### config.mk
export PLATFORM = ihp-sg13g2
export DESIGN_NAME = am_test_modulator
export DESIGN_NICKNAME = d
export VERILOG_FILES = /design/src/rtl/am_test_modulator.sv
export SDC_FILE = /design/constraint.sdc
export NUM_CORES = 1
export LEC_CHECK = 0
export BUFFER_PORTS_ARGS = -buffer_cell sg13g2_buf_2
export CORE_UTILIZATION = 45
export DETAILED_ROUTE_END_ITERATION = 10
export SLEW_MARGIN = 20
export SYNTH_ARGS = -nofsm -noshare
export SYNTH_HDL_FRONTEND = slang
export SYNTH_SLANG_ARGS = --single-unit
### constraint.sdc
create_clock -name clk_27m -period 3.2 [get_ports clk_27m]
set_input_delay 0.16 -clock clk_27m [delete_from_list [all_inputs] [get_ports clk_27m]]
set_output_delay 0.16 -clock clk_27m [all_outputs]
set_load 0.005 [all_outputs]
### src/rtl/am_test_modulator.sv
// Triangle-carrier AM self-test source: 10-bit signed sample stream plus 1-bit sigma-delta pin.
// Optional build macro AM_MOD_KEYING_EN adds ~0.31 s tone-on/tone-off keying of the modulation.
module am_test_modulator #(
    parameter logic [31:0] CARRIER_FCW = 32'd159072863,
    parameter logic [31:0] TONE_FCW    = 32'd159073,
    parameter logic [7:0]  DEPTH       = 8'd128
) (
    input  logic       clk_27m,
    input  logic       rst_n,
    input  logic       en,
    output logic [9:0] sample,
    output logic       sample_valid,
    output logic       rf_out,
    output logic [3:0] LED
);

    // Signed values are carried as plain two's-complement vectors throughout.
    function automatic logic [8:0] tri_wave(input logic [8:0] top);
        logic [7:0] u;
        u = top[8] ? ~top[7:0] : top[7:0];
        return {1'b0, u} - 9'd128;
    endfunction

    logic [31:0] r_pc;
    logic [31:0] r_pt;
    logic [8:0]  r_c1;
    logic [8:0]  r_m1;
    logic [8:0]  r_c2;
    logic [7:0]  r_env2;
    logic [9:0]  r_sample;
    logic [2:0]  r_vld;
    logic [10:0] r_acc;
    logic [3:0]  r_led;

    logic [8:0]  w_c;
    logic [8:0]  w_m;
    logic [16:0] w_mod_prod;
    logic [8:0]  w_mod_term;
    logic [8:0]  w_mod_eff;
    logic [7:0]  w_env;
    logic [16:0] w_s3_prod;
    logic [9:0]  w_s3;
    logic [9:0]  w_x;
    logic [10:0] w_acc_next;
    logic        w_led0;

    // Sign-extending both operands to the product width makes the truncated product exact.
    always_comb begin
        w_c        = tri_wave(r_pc[31:23]);
        w_m        = tri_wave(r_pt[31:23]);
        w_mod_prod = {{8{r_m1[8]}}, r_m1} * {9'd0, DEPTH};
        w_mod_term = 9'(w_mod_prod >> 8);
        w_env      = 8'(9'd128 + w_mod_eff);
        w_s3_prod  = {{8{r_c2[8]}}, r_c2} * {9'd0, r_env2};
        w_s3       = 10'(w_s3_prod >> 7);
        w_x        = {~w_s3[9], w_s3[8:0]};
        w_acc_next = {1'b0, r_acc[9:0]} + {1'b0, w_x};
    end

`ifdef AM_MOD_KEYING_EN
    logic [23:0] r_key_cnt;

    always_ff @(posedge clk_27m or negedge rst_n) begin
        if (!rst_n) begin
            r_key_cnt <= '0;
        end else if (en) begin
            r_key_cnt <= r_key_cnt + 24'd1;
        end
    end

    assign w_mod_eff = r_key_cnt[23] ? '0 : w_mod_term;
    assign w_led0    = r_key_cnt[23];
`else
    assign w_mod_eff = w_mod_term;
    assign w_led0    = en;
`endif

    always_ff @(posedge clk_27m or negedge rst_n) begin
        if (!rst_n) begin
            r_pc     <= '0;
            r_pt     <= '0;
            r_c1     <= '0;
            r_m1     <= '0;
            r_c2     <= '0;
            r_env2   <= '0;
            r_sample <= '0;
            r_vld    <= '0;
            r_acc    <= '0;
        end else if (en) begin
            r_pc     <= r_pc + CARRIER_FCW;
            r_pt     <= r_pt + TONE_FCW;
            r_c1     <= w_c;
            r_m1     <= w_m;
            r_c2     <= r_c1;
            r_env2   <= w_env;
            r_sample <= w_s3;
            r_vld    <= {r_vld[1:0], 1'b1};
            r_acc    <= w_acc_next;
        end else begin
            // Phases hold; everything downstream is flushed so a restart refills cleanly.
            r_c1     <= '0;
            r_m1     <= '0;
            r_c2     <= '0;
            r_env2   <= '0;
            r_sample <= '0;
            r_vld    <= '0;
            r_acc    <= '0;
        end
    end

    always_ff @(posedge clk_27m or negedge rst_n) begin
        if (!rst_n) begin
            r_led <= '0;
        end else begin
            r_led <= {r_pt[31:29], w_led0};
        end
    end

    assign sample       = r_sample;
    assign sample_valid = r_vld[2];
    assign rf_out       = r_acc[10];
    assign LED          = r_led;

endmodule
* Yosys cells after proc, flatten, opt, wreduce, memory -nomap -nowiden
Index checks and enable logic that the tools add are counted.
** Operators by class
- Add/sub/neg operators :: 6
- Multiply operators :: 1
- Muxes and demuxes :: 9
- Bitwise logic cells :: 3
** Operator list (number)
- $add 32x18->32 const B :: 1
- $add 32x28->32 const B :: 1
- $mux 9 :: 3
- $mux 8 :: 3
- $sub 8x8->9 const B :: 2
- $mul 9x9->17 :: 1
- $not 8->8 :: 2
- $add 10x10->11 :: 1
- $mux 11 :: 1
- $mux 10 :: 1
- $add 8x8->8 const A :: 1
- $mux 3 :: 1
- $not 1->1 :: 1
** Word-level totals
- Flip-flop bits (word level) :: 127
- Output and inout bits :: 16
- Logic and storage cells :: 29

* Depth between registers and ports, before layout
- Depth in word-level cells :: 4
- Gate-level depth with buffers :: 23
- Depth with buffers taken out :: 18

* Least setup slack after synthesis
OpenSTA, ideal clock, no wires.
- Path kind :: reg2reg
- Start :: reg r_c2[5]
- End :: reg r_acc[9]
- Setup time :: 0.120 ns
- Arrival :: 2.862 ns
- Slack :: 0.218 ns
- Cell stages (with the launch flop) :: 21
- Path buffers :: 3
- Clock period less this slack :: 2.982 ns
- Cells stage by stage :: dfrbpq_1 buf_16 buf_16 nand4_1 o21ai_1 xnor2_1 xnor2_1 xor2_1 xnor2_1 a221oi_1 buf_4 or3_1 a22oi_1 nor4_2 or4_1 a21o_2 a221oi_1 or4_1 nand4_1 xor2_1 nor2_2
** Between the ends
- Cells in the longest elaborated chain, start to end :: 4
** RTL lines
- start: declaration :: RTL line 28 : logic [8:0] r_c2;
- start signal: assignment :: RTL line 94 : r_c2 <= r_c1;
- $mul 9x9->17 (*) :: RTL line 54 : w_s3_prod = {{8{r_c2[8]}}, r_c2} * {9'd0, r_env2};
- $not 1->1 :: RTL line 56 : w_x = {~w_s3[9], w_s3[8:0]};
- $add 10x10->11 (*) :: RTL line 57 : w_acc_next = {1'b0, r_acc[9:0]} + {1'b0, w_x};
- $mux 11 (*) :: RTL line 89 : end else if (en) begin
- end signal: assignment :: RTL line 98 : r_acc <= w_acc_next;
- end: declaration :: RTL line 32 : logic [10:0] r_acc;
Mark *: on every way between the ends. The rest lies on a longest branch, timed or not.
A chain may end at the register's enable or synchronous reset.

* Final worst setup path
- Start :: reg r_env2[4]
- End :: reg r_acc[9]
** Between the ends
- Cells in the longest elaborated chain, start to end :: 4
** RTL lines
- start: declaration :: RTL line 29 : logic [7:0] r_env2;
- start signal: assignment :: RTL line 95 : r_env2 <= w_env;
- $mul 9x9->17 (*) :: RTL line 54
- $not 1->1 :: RTL line 56
- $add 10x10->11 (*) :: RTL line 57
- $mux 11 (*) :: RTL line 89
Marks and branches as above.

==> impl_metrics.py <==
metrics = {
    "outcome": {
        "run_status": "complete, but fails checks",
        "violations": "fanout limit",
    },
    "clock_network": {
        "cts_max_level": 5,
        "cts_made_buffers": 49,
        "cts_tree": "built",
        "clk_latency_ns": 0.37,
        "clock_sinks": 121,
        "cts.reportedPaths.clkPinSlew_ns": 0.02,
        "clockBufferDepth": 3,
        "clock-root-buffer": "buf_8",
    },
    "synthesis": {
        "yosysSeqAreaShare_pct": 39.01,
        "synth_nets": 1022,
        "synth_top_cell_area_share_pct": 39.01,
        "ys_warn_count": 1,
        "synth_seq_cells": 121,
        "synth_cells": 1019,
        "synth_cell_types": 36,
        "syn_avg_cell_area_um2": 14.91,
        "synth_area_leaders": "dfrbpq_1, xnor2_1, nand2_1",
        "syn_area_um2": 15200,
        "synth_top_area_cell": "dfrbpq_1",
        "yosys_most_used_dff": "dfrbpq_1",
    },
    "critical_path": {
        "end_kind": "flip-flop",
        "crit_fanout": 7,
        "crit_type": "flip-flop to flip-flop",
        "crit_path_start_kind": "flip-flop",
        "worst-endpoint-required_ns": 3.44,
        "worst_ep_arrival_time_ns": 3.36,
    },
    "detailed_routing": {
        "dr.pass1.iters": 5,
        "wl_metal4_um": 394,
        "vias": 7132,
        "wire_per_inst_um": 20.01,
        "ant_nets": 0,
        "post_drt_via_cell_ratio": 5.822,
        "drc_errors": 0,
        "wl_metal2_um": 14570,
        "drt_iter0_drc": 339,
        "metal3_length_um": 9545,
        "routed_wl_um": 24510,
    },
    "floorplanning": {
        "rows": 48,
        "design.core.area_um2": 33270,
        "initial_core_util_pct": 45.68,
        "die_w_um": 218.8,
        "nWellTaps": 0,
        "die_area_um2": 47860,
        "die_h_um": 218.8,
        "io_pins": 19,
    },
    "sta": {
        "skew_ns": 0.01645,
        "max_freq_mhz": 320.6,
        "post-route-period-util_pct": 97.48,
        "drv_fanout": 1,
        "layout_setup_ws_ns": 0.08053,
        "setup-violations-final": 0,
        "hold_viol_final": 0,
        "fin_tns_setup_ns": 0,
        "worst_pin_slew_ns": 0.2531,
        "relSlewSlack_pct": 89.90,
        "period_minus_slack_ns": 3.119,
        "maxSlewViolCount": 0,
        "rsz0062_at_grt": "true",
    },
    "cells_and_area": {
        "multi_input_area_um2": 8519,
        "final_cells": 1225,
        "final-seq-area_um2": 5951,
        "fin_area_um2": 18170,
        "area_growth_syn_to_layout_pct": 19.61,
        "fin_nets": 1223,
        "utilization_pct": 54.63,
        "layout-drive-gt1-share_pct": 13.71,
        "n_antenna_cell": 0,
        "num-fill-cells": 1860,
    },
    "placed_design": {
        "dp.cells": 1103,
        "globalplace.congestion": 0.4496,
        "place_area_um2": 15660,
        "dpl.hpwl_um": 17870,
        "portBuffers": 18,
        "pre_cts_slack_ns": -0.006367,
    },
    "grt": {
        "grt_start_max_net_pins": 17,
        "antenna_found_initial": 0,
        "grt_pass1_wl_um": 39360,
        "grt_pass1_vias": 6841,
        "grt_util_all_layers_pct": 6.668,
        "overflow": 0,
    },
    "power_and_ir_drop": {
        "leakage_nw": 1064,
        "peakVddDrop_mv": 4.612,
        "power_density_nw_per_um2": 329.8,
    },
    "hold_path": {
        "min_path_type": "input port to flip-flop",
    },
    "run": {
        "max-cap-violations": 0,
    },
}
-- critical path, cell delays in order (launching register included) --
cell      delay (ns)
dfrbpq_2        0.23
buf_8           0.10
buf_2           0.07
a22oi_1         0.07
o21ai_1         0.18
xnor2_1         0.14
xnor2_1         0.13
buf_1           0.10
xor2_1          0.16
buf_1           0.11
o21ai_1         0.11
a22oi_1         0.15
buf_1           0.13
nor3_2          0.04
a22oi_1         0.15
nor2_1          0.09
or4_1           0.23
a21o_2          0.16
a221oi_1        0.18
or4_1           0.15
nand4_1         0.13
xor2_1          0.13
nor2_2          0.05
-- layout make-up --
cell class	count	area share [%]
Timing Repair Buffer	218	11.21
Multi-Input combinational cell	807	46.87
Inverter	23	0.6888
Clock buffer	49	8.276
Clock inverter	7	0.2096
Sequential cell	121	32.74
-- worst paths after layout --
kind	start	to	slack, ns	cells past startpoint
min reg2reg	r_pt[31]	LED[3]	0.23	0
min	en	r_pt[18]	0.08	3
max reg2reg	r_env2[4]	r_acc[9]	0.08	22
max in group asynchronous	rst_n	r_vld[2]	2.36	5
min in group asynchronous	rst_n	r_c1[3]	0.17	2
max	r_env2[4]	r_acc[9]	0.08	22
-- power breakdown --
part           internal [mW]  switching, mW  total, mW
clock network           1.49          0.576       2.06
registers               2.72          0.234       2.95
logic                  0.511          0.469      0.980
-- cells in the mapped netlist (12+ instances only) --
library cell,count
a21o_1,27
a21oi_1,51
a22oi_1,27
and2_1,48
buf_1,40
buf_2,12
dfrbpq_1,121
inv_1,23
nand2_1,119
nand2b_1,26
nand3_1,27
nand4_1,20
nor2_1,88
nor3_1,17
o21ai_1,81
or2_1,25
xnor2_1,126
xor2_1,59
-- cells in the final DEF, fill, tap and decap left out, types with 2 or more instances in the layout --
| cell type | Yosys | final |
|---|---|---|
| dfrbpq_2 | 0 | 13 |
| nand3b_1 | 5 | 5 |
| a221oi_1 | 10 | 10 |
| buf_8 | 7 | 51 |
| a21oi_1 | 51 | 43 |
| and2_1 | 48 | 47 |
| buf_16 | 2 | 17 |
| nand3_1 | 27 | 27 |
| xnor2_1 | 126 | 126 |
| buf_4 | 7 | 6 |
| nor2_2 | 2 | 5 |
| nand2b_2 | 0 | 2 |
| nand4_1 | 20 | 20 |
| o21ai_1 | 81 | 81 |
| nor4_1 | 8 | 6 |
| and4_1 | 3 | 3 |
| a21o_1 | 27 | 27 |
| nor2b_1 | 11 | 11 |
| dfrbpq_1 | 121 | 108 |
| a21oi_2 | 1 | 9 |
| inv_1 | 23 | 30 |
| nor2_1 | 88 | 85 |
| nand2b_1 | 26 | 24 |
| nand2_2 | 4 | 12 |
| nor3_2 | 1 | 3 |
| and3_1 | 5 | 5 |
| mux2_1 | 4 | 4 |
| or4_1 | 3 | 3 |
| buf_1 | 40 | 149 |
| a22oi_1 | 27 | 27 |
| nor3_1 | 17 | 15 |
| buf_2 | 12 | 44 |
| nor4_2 | 2 | 4 |
| nand2_1 | 119 | 111 |
| or2_1 | 25 | 25 |
| xor2_1 | 59 | 59 |
| or3_1 | 6 | 6 |
-- through the flow --
step	hold slack, ns	power [mW]
finish	0.07927	5.994
global route	0.05301	6.246
CTS	0.07988	5.957
detailed placement	0.2239	3.869
global placement	0.2218	3.834
floorplan	0.1911	3.661
-- per-layer routing --
metal,vias to the layer above,track usage (%),share of wire (%)
Metal5,-,0,0
Metal3,100,9.813,39
Metal2,3125,17.71,59
Metal1,3907,-,-
Metal4,0,0,1.6
-- flip-flops by register name, summed over array words and instances (netlist names) --
name / flops
r_c1: 8
r_pt: 32
sample: 9
r_c2: 8
r_vld: 2
r_acc: 11
r_env2: 8
LED: 4
r_pc: 32
r_m1: 7
-- timing repair --
action | CTS | global route
pin swaps | 4 | 88
hold endpoints to repair | 0 | 0
hold buffers | 0 | 0
resized for setup | 0 | 93
endpoints found under the setup margin | 1 | 6
gates cloned | 0 | 0
setup buffers | 2 | 64
-- logic make-up after synthesis --
logic type                synth area share (%)
AOI/OAI and AO/OA                        13.21
buffers and inverters                    5.803
and+or+nand+nor                          23.82
muxes                                   0.4776
xor gates and xnor gates                 17.67
DFF                                      39.01
(Power assumes the default switching activity.)
